### config.mk
export PLATFORM = asap7
export DESIGN_NAME = sop_equiv_sweeper_flat
export DESIGN_NICKNAME = d
export VERILOG_FILES = /design/src/rtl/sop_sweep_pkg.sv /design/src/rtl/sop_equiv_sweeper_if.sv /design/src/rtl/sop_sweep_cmp.sv /design/src/rtl/sop_equiv_sweeper.sv /design/src/flat_wrapper.sv
export SDC_FILE = /design/constraint.sdc
export NUM_CORES = 1
export LEC_CHECK = 0
export BUFFER_PORTS_ARGS = -buffer_cell BUFx4_ASAP7_75t_R
export CORE_ASPECT_RATIO = 0.75
export CORE_MARGIN = 1.2
export CORE_UTILIZATION = 51
export CORNER = BC
export CTS_BUF_LIST = BUFx16f_ASAP7_75t_R
export CTS_CLUSTER_SIZE = 24
export DETAILED_ROUTE_END_ITERATION = 10
export PLACE_DENSITY_LB_ADDON = 0.05
export SYNTH_ARGS = -nofsm -noshare
export SYNTH_HDL_FRONTEND = slang
export SYNTH_HIERARCHICAL = 1
export SYNTH_MINIMUM_KEEP_SIZE = 0
export SYNTH_SLANG_ARGS = --single-unit
### constraint.sdc
# times in ps, capacitances in fF
create_clock -name clk -period 210 [get_ports clk]
set_clock_uncertainty 5 [all_clocks]
set_input_delay 21 -clock clk [delete_from_list [all_inputs] [get_ports clk]]
set_output_delay 21 -clock clk [all_outputs]
set_load 2 [all_outputs]
### src/rtl/sop_sweep_pkg.sv
// rtl/sop_sweep_pkg.sv - shared types and defaults for the SOP equivalence sweeper
package sop_sweep_pkg;

   // Default number of function inputs; the truth-table depth is 2**NUM_VARS.
   localparam int NUM_VARS_DEF = 5;

   typedef enum logic [1:0] {
      IDLE  = 2'd0,
      SWEEP = 2'd1,
      DRAIN = 2'd2,
      DONE  = 2'd3
   } sweep_state_t;

endpackage

### src/rtl/sop_equiv_sweeper_if.sv
// rtl/sop_equiv_sweeper_if.sv - control, golden-table and function-under-test signal bundle
interface sop_equiv_sweeper_if
   import sop_sweep_pkg::*;
#(
   parameter int NUM_VARS = NUM_VARS_DEF
);
   localparam int DEPTH = 2**NUM_VARS;

   logic                start;
   logic                stop_on_fail;
   logic [DEPTH-1:0]    on_set;
   logic [DEPTH-1:0]    dc_set;
   logic [NUM_VARS-1:0] x_out;
   logic                f_in;
   logic                busy;
   logic                done;
   logic                pass;
   logic [NUM_VARS:0]   fail_count;
   logic                first_fail_vld;
   logic [NUM_VARS-1:0] first_fail_idx;

   // Requester side: launches sweeps, supplies the golden tables and the function output.
   modport master (
      output start, stop_on_fail, on_set, dc_set, f_in,
      input  x_out, busy, done, pass, fail_count, first_fail_vld, first_fail_idx
   );

   // Sweeper side.
   modport slave (
      input  start, stop_on_fail, on_set, dc_set, f_in,
      output x_out, busy, done, pass, fail_count, first_fail_vld, first_fail_idx
   );

endinterface

### src/rtl/sop_sweep_cmp.sv
// rtl/sop_sweep_cmp.sv - sample stage plus mismatch count and first-failure tracking
module sop_sweep_cmp
   import sop_sweep_pkg::*;
#(
   parameter int NUM_VARS = NUM_VARS_DEF
) (
   input  logic                clk,
   input  logic                rst,
   input  logic                clear,
   input  logic                capture,
   input  logic                evaluate,
   input  logic [NUM_VARS-1:0] idx,
   input  logic                f_in,
   input  logic                on_bit,
   input  logic                dc_bit,
   output logic                mismatch,
   output logic [NUM_VARS:0]   fail_count,
   output logic                first_fail_vld,
   output logic [NUM_VARS-1:0] first_fail_idx
);

   logic                vld_q;
   logic [NUM_VARS-1:0] idx_q;
   logic                f_q;
   logic                on_q;
   logic                dc_q;

   // Register the function output together with its golden bits so the
   // combinational f_in path is cut before the comparison.
   always_ff @(posedge clk) begin
      if (rst) begin
         vld_q <= 1'b0;
         idx_q <= '0;
         f_q   <= 1'b0;
         on_q  <= 1'b0;
         dc_q  <= 1'b0;
      end else begin
         vld_q <= capture;
         idx_q <= idx;
         f_q   <= f_in;
         on_q  <= on_bit;
         dc_q  <= dc_bit;
      end
   end

   // A staged sample left in flight after an early stop is masked by evaluate.
   assign mismatch = evaluate & vld_q & ~dc_q & (f_q ^ on_q);

   // Count every mismatch and remember where the first one happened.
   always_ff @(posedge clk) begin
      if (rst || clear) begin
         fail_count     <= '0;
         first_fail_vld <= 1'b0;
         first_fail_idx <= '0;
      end else if (mismatch) begin
         fail_count <= fail_count + 1'b1;
         if (!first_fail_vld) begin
            first_fail_vld <= 1'b1;
            first_fail_idx <= idx_q;
         end
      end
   end

endmodule

### src/rtl/sop_equiv_sweeper.sv
// rtl/sop_equiv_sweeper.sv - exhaustive minterm sweep against a golden on-set/don't-care table
module sop_equiv_sweeper
   import sop_sweep_pkg::*;
#(
   parameter int NUM_VARS = NUM_VARS_DEF
) (
   input logic               clk,
   input logic               rst,
   sop_equiv_sweeper_if.slave bus
);

   localparam int DEPTH = 2**NUM_VARS;

   sweep_state_t        state;
   sweep_state_t        state_nxt;
   logic [NUM_VARS:0]   idx;
   logic [NUM_VARS:0]   idx_inc;
   logic [NUM_VARS-1:0] x_cur;
   logic [DEPTH-1:0]    on_q;
   logic [DEPTH-1:0]    dc_q;
   logic                stop_q;
   logic                res_vld;
   logic                accept;
   logic                capture;
   logic                evaluate;
   logic                mismatch;
   logic [NUM_VARS:0]   fail_count;
   logic                first_fail_vld;
   logic [NUM_VARS-1:0] first_fail_idx;

   assign accept   = (state == IDLE) && bus.start;
   assign capture  = (state == SWEEP);
   assign evaluate = (state == SWEEP) || (state == DRAIN);

   // The extra counter bit carries out exactly when the last minterm is on x_out.
   assign idx_inc = idx + 1'b1;

   // State register.
   always_ff @(posedge clk) begin
      if (rst) state <= IDLE;
      else     state <= state_nxt;
   end

   // Next state and the minterm presented to the function.
   always_comb begin
      state_nxt = state;
      x_cur     = '0;
      case (state)
         IDLE: begin
            if (bus.start) state_nxt = SWEEP;
         end
         SWEEP: begin
            x_cur = idx[NUM_VARS-1:0];
            if (stop_q && mismatch)  state_nxt = DONE;
            else if (idx_inc[NUM_VARS]) state_nxt = DRAIN;
         end
         DRAIN: begin
            x_cur     = idx[NUM_VARS-1:0];
            state_nxt = DONE;
         end
         DONE: begin
            state_nxt = IDLE;
         end
         default: state_nxt = IDLE;
      endcase
   end

   // Minterm counter: restarts on an accepted start, holds on the last minterm for DRAIN.
   always_ff @(posedge clk) begin
      if (rst || accept) idx <= '0;
      else if (state == SWEEP && !idx_inc[NUM_VARS]) idx <= idx_inc;
   end

   // Snapshot the golden tables and the stop mode so callers may change them mid-sweep.
   always_ff @(posedge clk) begin
      if (rst) begin
         on_q   <= '0;
         dc_q   <= '0;
         stop_q <= 1'b0;
      end else if (accept) begin
         on_q   <= bus.on_set;
         dc_q   <= bus.dc_set;
         stop_q <= bus.stop_on_fail;
      end
   end

   // Result-valid flag keeps pass meaningful from done until the next start.
   always_ff @(posedge clk) begin
      if (rst || accept)      res_vld <= 1'b0;
      else if (state == DONE) res_vld <= 1'b1;
   end

   sop_sweep_cmp #(
      .NUM_VARS(NUM_VARS)
   ) u_cmp (
      .clk           (clk),
      .rst           (rst),
      .clear         (accept),
      .capture       (capture),
      .evaluate      (evaluate),
      .idx           (x_cur),
      .f_in          (bus.f_in),
      .on_bit        (on_q[x_cur]),
      .dc_bit        (dc_q[x_cur]),
      .mismatch      (mismatch),
      .fail_count    (fail_count),
      .first_fail_vld(first_fail_vld),
      .first_fail_idx(first_fail_idx)
   );

   assign bus.x_out          = x_cur;
   assign bus.busy           = (state == SWEEP) || (state == DRAIN);
   assign bus.done           = (state == DONE);
   assign bus.pass           = ((state == DONE) || res_vld) && (fail_count == '0);
   assign bus.fail_count     = fail_count;
   assign bus.first_fail_vld = first_fail_vld;
   assign bus.first_fail_idx = first_fail_idx;

endmodule
### src/flat_wrapper.sv
// flat-port wrapper written by rule: the top's interface ports become plain ports
module sop_equiv_sweeper_flat import sop_sweep_pkg::*;
#(
   parameter int NUM_VARS = NUM_VARS_DEF
)
  (clk, rst, bus_start, bus_stop_on_fail, bus_on_set, bus_dc_set, bus_f_in, bus_x_out, bus_busy, bus_done, bus_pass, bus_fail_count, bus_first_fail_vld, bus_first_fail_idx);
  sop_equiv_sweeper_if #(.NUM_VARS(NUM_VARS)) bus_i ();
  input logic clk;
  input logic rst;
  input wire logic [$bits(bus_i.start)-1:0] bus_start;
  input wire logic [$bits(bus_i.stop_on_fail)-1:0] bus_stop_on_fail;
  input wire logic [$bits(bus_i.on_set)-1:0] bus_on_set;
  input wire logic [$bits(bus_i.dc_set)-1:0] bus_dc_set;
  input wire logic [$bits(bus_i.f_in)-1:0] bus_f_in;
  output wire logic [$bits(bus_i.x_out)-1:0] bus_x_out;
  output wire logic [$bits(bus_i.busy)-1:0] bus_busy;
  output wire logic [$bits(bus_i.done)-1:0] bus_done;
  output wire logic [$bits(bus_i.pass)-1:0] bus_pass;
  output wire logic [$bits(bus_i.fail_count)-1:0] bus_fail_count;
  output wire logic [$bits(bus_i.first_fail_vld)-1:0] bus_first_fail_vld;
  output wire logic [$bits(bus_i.first_fail_idx)-1:0] bus_first_fail_idx;
  assign bus_i.start = bus_start;
  assign bus_i.stop_on_fail = bus_stop_on_fail;
  assign bus_i.on_set = bus_on_set;
  assign bus_i.dc_set = bus_dc_set;
  assign bus_i.f_in = bus_f_in;
  assign bus_x_out = bus_i.x_out;
  assign bus_busy = bus_i.busy;
  assign bus_done = bus_i.done;
  assign bus_pass = bus_i.pass;
  assign bus_fail_count = bus_i.fail_count;
  assign bus_first_fail_vld = bus_i.first_fail_vld;
  assign bus_first_fail_idx = bus_i.first_fail_idx;
  sop_equiv_sweeper #(.NUM_VARS(NUM_VARS)) u_core (.clk(clk), .rst(rst), .bus(bus_i));
endmodule
== Yosys cells after proc, flatten, opt, wreduce, memory -nomap -nowiden ==
Cells that the tools add are included.
Storage, ports and cells
  register bits: 95
  input port bits: 69
  output and inout bits: 20
  logic and storage cells: 50
Operators by class
  add/sub/neg operators: 2
  order comparisons: 1
  eq/ne operators: 5
  muxes and demuxes: 9
  bitwise gates (word level): 6
  reductions and logical operators: 13
Operators with widths (count)
  $add A6 B1 Y6 const B: 2
  $bmux W1 S5: 2
  $pmux W2 S4: 1
  $logic_not A6 Y1: 1
  $lt A5 B6 Y1 const B: 1
  $mux W2: 3
  $mux W5: 1
  $eq A2 B2 Y1 const B: 2
  $logic_and A1 B1 Y1: 4
  $reduce_and A2 Y1: 2
  $and A1 B1 Y1: 3
  $logic_or A1 B1 Y1: 3
  $ne A3 B1 Y1 const B: 1
  $eq A2 B1 Y1 const B: 1
  $logic_not A2 Y1: 1
  $mux W1: 2
  $ne A2 B2 Y1 const B: 1
  $not A1 Y1: 2
  $reduce_or A2 Y1: 1
  $logic_not A1 Y1: 1
  $xor A1 B1 Y1: 1

== Longest topological paths before layout ==
Gate-level depths: netlist of run 1.
  word-level depth: 8
  mapped depth: 9
  mapped depth without buffers: 8

== Hierarchy ==
Netlist of run 1, hierarchy kept.
Modules (own cells, without submodules)
  sop_equiv_sweeper: times used 1, cells each 400, area an instance 52.605 µm², sequential area each 21.578 µm²
  sop_sweep_cmp: times used 1, cells each 86, area an instance 11.547 µm², sequential area each 6.124 µm²

== Least setup slack after synthesis of run 1 ==
Ideal clock, no wire load.
  path type: reg2reg
  start: reg u_core.state[0]
  end: reg u_core.u_cmp.on_q
  setup time: 6.7 ps
  arrival: 219.0 ps
  data required time: 198.3 ps
  setup slack: -20.7 ps
  stages on the path, launching flop included: 9
  path buffers: 0
  period minus slack after synthesis: 230.7 ps
  cell sequence: DFFHQNx1 > XNOR2x2 > INVx5 > AND2x4 > AO33x2 > OR3x1 > AO32x1 > AO221x1 > AND2x2
Between the ends
  cells in the longest elaborated chain, start to end: 5
  elaborated cells between the ends (all ways): 6
  those cells by class: eq/ne (2); mux (3); reduce/logical (1)
Ends and longest elaborated chain
  start, declared: RTL line sop_equiv_sweeper.sv:14  | sweep_state_t state;
  start signal, assigned: RTL line sop_equiv_sweeper.sv:41  | else state <= state_nxt;
  $eq A2 B1 Y1 / $eq A2 B2 Y1 (equally long branches): RTL line sop_equiv_sweeper.sv:48  | case (state)
  $reduce_or A2 Y1 (no source line) *
  $mux W5 *: RTL line sop_equiv_sweeper.sv:48
  via bus_x_out[1]: RTL line flat_wrapper.sv:15  | output wire logic [$bits(bus_i.x_out)-1:0] bus_x_out;
  $bmux W1 S5 *: RTL line sop_equiv_sweeper.sv:103  | .on_bit (on_q[x_cur]),
  $mux W1 (implied by the code) *: RTL line sop_equiv_sweeper.sv:103
  end signal, assigned: RTL line sop_sweep_cmp.sv:41  | on_q <= on_bit;
  end, declared: RTL line sop_sweep_cmp.sv:25  | logic on_q;
The timed path passes the listed nets; every way through them passes the cells marked *. The select of a mux whose other input is x is not followed.
A chain may end at the register's enable or synchronous reset.

== Final worst setup path of run 1 ==
  start: reg u_core.state[1]
  end: reg u_core.u_cmp.on_q
Between the ends
  cells in the longest elaborated chain, start to end: 5
  elaborated cells between the ends (all ways): 6
  those cells by class: eq/ne (2); mux (3); reduce/logical (1)
Ends and longest elaborated chain (RTL line)
  $eq A2 B1 Y1 / $eq A2 B2 Y1 (equally long branches): sop_equiv_sweeper.sv:48
  $reduce_or A2 Y1 (no source line) *
  $mux W5 *: sop_equiv_sweeper.sv:48
  $bmux W1 S5 *: sop_equiv_sweeper.sv:103
  $mux W1 (implied by the code) *: sop_equiv_sweeper.sv:103
Mark *: on every way between the ends. The rest lies on a longest branch, timed or not. The select of a mux whose other input is x is not followed.

==> results of run 1 <==
registers in the layout, indices dropped and copies added, names as in the netlist:
name and count:
u_core/u_cmp/on_q 1, u_core/u_cmp/dc_q 1, u_core/res_vld 1, u_core/u_cmp/first_fail_vld 1, u_core/u_cmp/f_q 1, u_core/idx 6
u_core/u_cmp/fail_count 6, u_core/u_cmp/first_fail_idx 5, u_core/state 2, u_core/dc_q 32, u_core/stop_q 1, u_core/on_q 32
u_core/u_cmp/vld_q 1, u_core/u_cmp/idx_q 5
power by group:
group          switching (uW)  total, uW  internal (uW)  leakage, uW
Combinational             218        483            264       0.0377
Clock                     275        715            440      0.00344
Sequential               50.9        843            792       0.0154
Total                     544       2040           1500       0.0566
per-stage QoR:
stage / setup TNS, ps / util / hold slack (ps) / std cells
6_report: -6.64 / 0.663 / 2.31 / 666
5_1_grt: -22.7 / 0.663 / 0.777 / 666
4_1_cts: -8.16 / 0.663 / 1.21 / 666
3_5_place_dp: -21.0 / 0.628 / 32.8 / 646
3_3_place_gp: -3.79 / 0.628 / 32.3 / 646
2_1_floorplan: -24.6 / - / 12.0 / 486
timing repair:
item                       in CTS  in global routing
setup buffers                   1                  0
hold buffers                    2                  0
hold endpoints to repair        2                  0
setup endpoints to repair       8                 14
pin swaps                       7                  1
resized for setup               6                  6
cloned                          1                  0
kinds of logic (layout without fill, tap and decap cells):
family                    Yosys count  in the layout  share of synthesized area
AOI/OAI and AO/OA                 133            133                      0.239
xor gates and xnor gates            9              9                     0.0230
buffers and inverters              86            196                     0.0752
DFF                                95             95                      0.432
and+or+nand+nor                   163            163                      0.231
layer usage:
metal  vias to the layer above  GRT usage
M2                        2542      0.217
M4                          49     0.0330
M5                           0     0.0238
M1                        1879          -
M3                         303      0.159
M6                           0          0
M7                           -          0
worst max-delay path: stages (launching register included):
cell	delay, ps
DFFHQNx1	41
XNOR2x2	37
BUFx6f	22
OR3x1	24
OAI21x1	6
AO221x1	21
OA211x2	19
AO221x1	14
AND2x2	14
placed cells by master (no fill, tap or decap), types with 2 or more instances in the layout:
| master | count |
|---|---|
| BUFx3 | 22 |
| BUFx6f | 13 |
| AOI21x1 | 2 |
| OA211x2 | 78 |
| NOR2x1 | 9 |
| XOR2x2 | 3 |
| OR3x1 | 11 |
| AO21x1 | 11 |
| OA21x2 | 14 |
| OR5x1 | 6 |
| AND2x4 | 2 |
| DFFHQNx1 | 94 |
| BUFx2 | 3 |
| OAI21x1 | 15 |
| AND2x2 | 23 |
| AND4x1 | 3 |
| OR4x1 | 6 |
| INVx2 | 8 |
| INVx1 | 49 |
| BUFx16f | 10 |
| XNOR2x2 | 4 |
| AO221x1 | 8 |
| BUFx4f | 2 |
| NOR2x2 | 2 |
| XNOR2x1 | 2 |
| NAND2x1 | 68 |
| OR2x2 | 20 |
| AND3x1 | 8 |
| AO33x2 | 3 |
| BUFx4 | 87 |
path summary, 6_finish.rpt:
path                          from  cells after the start                        endpoint  slack, ps
max reg2reg        u_core/state[1]                      8               u_core/u_cmp/on_q         -5
min                 bus_dc_set[10]                      2                 u_core/dc_q[10]          2
max                u_core/state[1]                      8               u_core/u_cmp/on_q         -5
min reg2reg  u_core/u_cmp/idx_q[0]                      2  u_core/u_cmp/first_fail_idx[0]         42
final cells by class:
type | count | area [um^2] | area share
clock buffers | 10 | 3.21 | 0.0396
clock inverters | 6 | 0.335 | 0.00414
inverters | 53 | 2.45 | 0.0303
multi-input cells | 305 | 32.0 | 0.396
flip-flops and latches | 95 | 27.7 | 0.343
well taps | 70 | 2.04 | 0.0252
repair buffers | 127 | 13.2 | 0.163
Yosys cell counts, types with 3 or more instances:
library cell,number,area share
NAND2x1,69,0.094
XOR2x2,3,0.0075
AND3x1,8,0.011
NOR2x1,11,0.015
AND2x2,23,0.031
OR3x1,11,0.015
BUFx2,31,0.035
INVx1,51,0.035
XNOR2x2,4,0.010
AO33x2,3,0.0068
AND4x1,3,0.0048
OR4x1,6,0.0095
AO221x1,8,0.018
DFFHQNx1,95,0.43
AO21x1,11,0.015
OR5x1,6,0.011
OA21x2,14,0.022
OAI21x1,15,0.027
OA211x2,78,0.14
OR2x2,21,0.029
==> metrics.csv, run 1 <==
metric;value;unit
Syn Std Cell Area;64.2;um^2
clock slew at reported path FFs;10;ps
RSZ-0062 raised after global routing;yes;
CTS tree;done;
row count;35;
Setup Slack @ Placement;-3.84;ps
Mapped Cells;486;
CTS Buf Count;9;
# fillers;643;
critical path class;flop to flop;
Final Hold Vio Count;0;
Clk Latency, worst-skew pair;39;ps
core region area;122;um^2
IO buf count;88;
final period utilization;1.03;
Pwr Density;25200;nW/um^2
status;finished, violations left;
placed instance area;76.6;um^2
number of global-route vias before repair;4464;
Chip Height;12.1;um
Finish-stage setup viols;3;
fraction of layout cells with a size suffix above 1;0.508;
crit path max fanout;11;
drt wl/cell;2.03;um
highest metal used;M5;
final instance area;80.9;um^2
vias per inst;7.17;
Seq/Total Area, Yosys;0.432;
largest net degree at the start of global routing;68;
Die W;15.4;um
crit start category;flop;
CTS H-Tree Depth;3;
global route total overflow;0;
CTS max path bufs;2;
fin crit period;215;ps
DRC;0;
ys async rst share;0;
Yosys reg bits;95;
predominant post-synthesis flop cell;DFFHQNx1;
violated checks;negative setup slack;
achievable frequency;4640;MHz
vias post-DR;4773;
Final Total Pwr;2040;uW
WL final;1.35;mm
final antenna diode count;0;
M3 routed WL;601;um
Yosys warnings;34;
relative max-transition margin;0.569;
static leakage;0.0566;uW
maxcap violations;0;
VDD IR max;0.00807;V
worst hold path type;input port to flop;
Iteration-0 DRC Markers;161;
clock root buffer;BUFx16f;
Worst setup EP type;flop;
hpwl dp;995;um
Post-DRT Antenna Nets;0;
Avg Cell Area, Syn;0.132;um^2
first-pass GRT wire length;2.13;mm
Initial Util;0.526;
Worst Path Arrival;237;ps
M4 wire length;139;um
DRT Pass-1 Iters;4;
Placer Congestion;0.563;
Synth cell types;31;
die area;186;um^2
Worst EP required;232;ps
CTS Sinks;95;
All-Layer GR Usage;0.0881;
Top Ports;89;
worst-margin pin slew;138;ps
Max Slew Vio Count;0;
syn_nets;555;
fin worst setup slack;-5.42;ps
Area growth, synth to finish;26.1;%
WL M2;567;um
nets;660;
(Power assumes the default switching activity.)
==> run 2, diff against run 1 <==
CORE_UTILIZATION = 55   (was 51)
clock period = 274 ps   (was 210 ps; I/O delays follow)
==> metrics.csv, run 2 (same netlist as run 1, synthesis figures left out) <==
metric;value;unit;change
first-pass GRT wire length;2.12;mm;-0.66%
CTS max path bufs;2;;unchanged
M4 wire length;122;um;-12%
Max stage delay on crit path;45;ps;+5 ps
maxcap violations;0;;unchanged
placed instance area;74.1;um^2;-3.3%
most frequent cells in the layout;DFFHQNx1, BUFx4, OA211x2, NAND2x1, INVx1;;
worst-margin pin slew;103;ps;-35.0 ps
Post-DRT Antenna Nets;0;;unchanged
Area growth, synth to finish;20.7;%;
Clk Latency, worst-skew pair;40;ps;about the same
Pwr Density;19300;nW/um^2;-23%
Chip Height;11.8;um;-3.0%
clock root buffer;BUFx16f;;
RSZ-0062 raised after global routing;no;;
All-Layer GR Usage;0.0931;;+0.00504
crit start category;flop;;
DRT Pass-1 Iters;4;;unchanged
number of global-route vias before repair;4279;;-4.1%
Initial Util;0.563;;+0.0367
Placer Congestion;0.581;;+3.2%
crit path cell chain;XNOR2x2, OR2x2, INVx1, BUFx4;;
Die W;14.9;um;-3.1%
Finish-stage setup viols;0;;-3
Max Slew Vio Count;0;;unchanged
final period utilization;0.903;;
Worst EP required;242;ps;+10 ps
row count;34;;-2.9%
fraction of layout cells with a size suffix above 1;0.472;;-0.0365
Worst setup EP type;primary output;;
drt wl/cell;2.07;um;+2.1%
DRC;0;;unchanged
CTS Buf Count;9;;unchanged
WL final;1.32;mm;-2.1%
critical path class;flop to primary output;;
Top Ports;89;;unchanged
WL M2;551;um;-2.8%
CTS tree;done;;
most common cell after layout, fill and taps aside;DFFHQNx1;;
Top Registers;u_core/dc_q: 32 flops, u_core/on_q: 32 flops;;
Slowest-stage cell, CP;XNOR2x2;;
static leakage;0.0522;uW;-7.7%
vias post-DR;4558;;-4.5%
die area;175;um^2;-6.0%
core region area;114;um^2;-6.5%
global route total overflow;0;;unchanged
achievable frequency;4040;MHz;
crit path max fanout;14;;+3
CTS Sinks;95;;unchanged
largest net degree at the start of global routing;61;;-10%
vias per inst;7.14;;-0.31%
Worst Path Arrival;215;ps;-22 ps
status;complete, no violations;;
relative max-transition margin;0.678;;+0.109
nets;635;;-3.8%
clock slew at reported path FFs;10;ps;about the same
Iteration-0 DRC Markers;193;;+20%
VDD IR max;0.00630;V;-22%
fin worst setup slack;26.4;ps;+31.9 ps
M3 routed WL;591;um;-1.7%
Setup Slack @ Placement;34.9;ps;+38.8 ps
WHS;3.66;ps;+1.35 ps
fin crit period;248;ps;
final instance area;77.4;um^2;-4.3%
worst hold path type;input port to flop;;
IO buf count;88;;unchanged
Final Total Pwr;1500;uW;-27%
hpwl dp;987;um;-0.84%
CTS H-Tree Depth;3;;unchanged
setup_tns;0;ps;+6.64 ps
final antenna diode count;0;;unchanged
Final Hold Vio Count;0;;unchanged
[run 2: changes by cell type in the layout (fill, tap and decap cells not counted), moves of 4 or more]
cell,previous run,this run
INVx1,49,53
BUFx3,22,10
BUFx6f,13,3
INVx2,8,2
[run 2: what timing repair did]
item                                   4_1_cts  5_1_grt
gates resized for setup                      0        0
hold buffers                                 1        0
setup buffers                                0        0
endpoints found under the hold margin        1        0
[run 2: metal layers]
| layer | vias up | GRT usage | share of wire |
|---|---|---|---|
| M6 | 0 | 0 | 0 |
| M1 | 1828 | - | - |
| M7 | - | 0 | 0 |
| M3 | 273 | 0.172 | 0.45 |
| M5 | 0 | 0.0281 | 0.042 |
| M2 | 2398 | 0.221 | 0.42 |
| M4 | 59 | 0.0341 | 0.092 |
[run 2: final cells by class]
cell class / count / area [um^2]
clock buffer: 9 / 2.89
sequential: 95 / 27.7
clock inverter: 6 / 0.365
timing repair buffer: 102 / 10.4
multi-input combinational: 305 / 31.8
fill: 593 / 36.6
inverter: 53 / 2.39
tap: 68 / 1.98
[run 2: power breakdown]
group,internal (uW),switching [uW]
registers,607,37.5
logic,181,159
clock network,306,207
[run 2: per-stage QoR]
step	instances	utilization
final	638	0.679
after global routing	638	0.679
after CTS	638	0.679
after detailed placement	622	0.650
after global placement	622	0.650
after floorplan	486	-
[run 2: path summary, 6_finish.rpt]
| kind | start | to | slack (ps) | cells past startpoint |
|---|---|---|---|---|
| setup reg to reg | u_core/state[0] | u_core/u_cmp/on_q | 32 | 8 |
| setup / recovery | u_core/state[1] | bus_x_out[2] | 26 | 4 |
| hold / removal | bus_f_in | u_core/u_cmp/f_q | 4 | 2 |
| hold reg to reg | u_core/u_cmp/fail_count[4] | u_core/u_cmp/fail_count[5] | 42 | 2 |
[run 2: worst max-delay path: cells and delay by family (launching register included)]
family	cells	cell delay, ps
XOR/XNOR	1	45
flip-flops	1	40
buffers and inverters	2	42
AND/OR/NAND/NOR	1	41
==> run 3, diff against run 2 <==
ABC_AREA = 1   (was unset)
PLACE_DENSITY_LB_ADDON = 0.08   (was 0.05)
==> metrics.csv, run 3 <==
metric;value;unit;change
status;complete, no violations;;
top cell type's share of synthesized area;0.381;;-0.0512
Slowest-stage cell, CP;DFFHQNx1;;
CP startpoint;u_core/state[1];;
Die W;15.7;um;+5.5%
vias post-DR;4962;;+8.9%
Max stage delay on crit path;54;ps;+8 ps
final antenna diode count;0;;unchanged
Critical Path Stages;4;;unchanged
CP delay by family, top;buffers and inverters;;
Final Hold Vio Count;0;;unchanged
most frequent cells after synthesis;OA21x2, DFFHQNx1, NAND2x1;;
clock slew at reported path FFs;11;ps;about the same
CTS tree;done;;
drt wl/cell;1.90;um;-8.2%
r2r startpoint;u_core/state[1];;
Placer Congestion;0.555;;-4.3%
Finish-stage setup viols;0;;unchanged
worst reg-to-reg path cell count;10;;+2
Clk Latency, worst-skew pair;40;ps;about the same
final instance area;86.0;um^2;+11%
Initial Util;0.566;;+0.00332
Iteration-0 DRC Markers;95;;-51%
WL final;1.40;mm;+6.1%
placed instance area;82.5;um^2;+11%
fin crit period;252;ps;+4.87 ps
worst-margin pin slew;183;ps;+80.3 ps
Setup crit end;bus_x_out[4];;
ys async rst share;0;;unchanged
syn_nets;646;;+16%
Setup Slack @ Placement;30.2;ps;-4.68 ps
Synth cell types;28;;-9.7%
vias per inst;6.73;;-5.8%
WHS;2.77;ps;-0.894 ps
Top Registers;u_core/dc_q: 32 flops, u_core/on_q: 32 flops;;
Seq/Total Area, Yosys;0.381;;-0.0512
Buf/Inv on CP;2;;unchanged
DRC;0;;unchanged
core region area;129;um^2;+13%
Syn Std Cell Area;72.8;um^2;+13%
CTS Buf Count;9;;unchanged
predominant post-synthesis flop cell;DFFHQNx1;;
DRT Pass-1 Iters;3;;-1
CTS H-Tree Depth;3;;unchanged
setup_tns;0;ps;unchanged
Yosys reg bits;95;;unchanged
Worst setup EP type;primary output;;
# fillers;678;;+14%
global route total overflow;0;;unchanged
RSZ-0062 raised after global routing;no;;
Top Ports;89;;unchanged
hpwl dp;1.04;mm;+5.9%
final period utilization;0.921;;+0.0178
crit start category;flop;;
most frequent cells in the layout;OA21x2, DFFHQNx1, BUFx4, NAND2x1, INVx1;;
CTS Sinks;95;;unchanged
Avg Cell Area, Syn;0.126;um^2;-4.4%
CTS max path bufs;2;;unchanged
IO buf count;88;;unchanged
count leader, synth;OA21x2;;
largest net degree at the start of global routing;67;;+9.8%
area leader, netlist;DFFHQNx1;;
critical path class;flop to primary output;;
row count;36;;+5.9%
r2r endpoint;u_core/u_cmp/on_q;;
All-Layer GR Usage;0.0912;;-0.00186
most common cell after layout, fill and taps aside;OA21x2;;
crit path max fanout;7;;-7
achievable frequency;3960;MHz;-1.9%
crit path cell chain;XNOR2x2, BUFx3, NOR2x1, BUFx4;;
Area growth, synth to finish;18.1;%;
Mapped Cells;577;;+19%
nets;729;;+15%
Worst Path Arrival;220;ps;+5 ps
static leakage;0.0557;uW;+6.7%
clock root buffer;BUFx16f;;
Pwr Density;18000;nW/um^2;-7.1%
maxcap violations;0;;unchanged
fin worst setup slack;21.6;ps;-4.87 ps
largest cells by area after synthesis;DFFHQNx1, OA21x2, NAND2x1, OAI21x1, NOR2x1;;
fraction of layout cells with a size suffix above 1;0.412;;-0.0599
Core Util, Final;0.668;;-0.0108
relative max-transition margin;0.427;;-0.251
worst hold path type;input port to flop;;
die area;194;um^2;+11%
reg2reg setup slack;27;ps;-5 ps
Post-DRT Antenna Nets;0;;unchanged
Yosys warnings;34;;unchanged
first-pass GRT wire length;2.28;mm;+7.7%
Chip Height;12.4;um;+5.2%
VDD IR max;0.00588;V;-6.7%
Worst EP required;242;ps;about the same
Max Slew Vio Count;0;;unchanged
Setup Fix Bufs, Post-CTS;0;;unchanged
number of global-route vias before repair;4723;;+10%
[run 3: cell types whose count changed after synthesis, sizes merged, moves of 11 or more]
cell | previous run | this run
OR3 | 12 | 0
NAND2 | 69 | 80
AND2 | 25 | 10
OR2 | 21 | 1
OA211 | 78 | 17
INV | 53 | 81
NOR2 | 11 | 54
AOI21 | 2 | 26
OA21 | 14 | 103
OAI21 | 15 | 38
[run 3: cells by family after synthesis]
logic type | synth area share
AO/OA/AOI/OAI | 0.281
AND/OR/NAND/NOR | 0.228
buffers and inverters | 0.0901
flip-flops | 0.381
XOR/XNOR | 0.0198
[run 3: stage by stage]
stage,total power [uW],cells
final,1540,737
after global routing,1580,737
after CTS,1550,737
after detailed placement,1030,720
after global placement,1030,720
after floorplan,960,577
[run 3: power by group]
part / internal, uW / switching, uW
Combinational: 183 / 203
Sequential: 604 / 26.0
Clock: 309 / 218
[run 3: area by class of cell]
type / count / area (um^2) / share of cell area
tap: 72 / 2.10 / 0.0244
sequential: 95 / 27.7 / 0.322
inverter: 81 / 3.72 / 0.0432
multi-input combinational: 369 / 38.5 / 0.448
timing repair buffer: 104 / 10.5 / 0.123
clock buffer: 9 / 2.89 / 0.0336
clock inverter: 7 / 0.496 / 0.00577
[run 3: repair_timing]
item                                    CTS  global route
endpoints found under the setup margin    0             0
resized for setup                         0             0
hold buffers                              1             0
endpoints found under the hold margin     1             0
[run 3: metal layers]
metal	track usage	part of all wire	routed length, um
M7	0	0	0
M4	0.0315	0.079	111
M3	0.165	0.43	606
M5	0.0261	0.038	53
M2	0.225	0.45	630
M6	0	0	0
[run 3: how the worst min path moves through the flow]
| stage | start | to | slack, ps | depth (start not counted) |
|---|---|---|---|---|
| floorplan | rst | u_core/state[0] | 17 | 1 |
| global placement | u_core/u_cmp/fail_count[1] | u_core/u_cmp/fail_count[1] | 34 | 1 |
| detailed placement | u_core/u_cmp/fail_count[1] | u_core/u_cmp/fail_count[1] | 34 | 1 |
| CTS | bus_on_set[13] | u_core/on_q[13] | 2 | 2 |
| global route | bus_on_set[7] | u_core/on_q[7] | 2 | 2 |
| finish | bus_on_set[13] | u_core/on_q[13] | 3 | 2 |
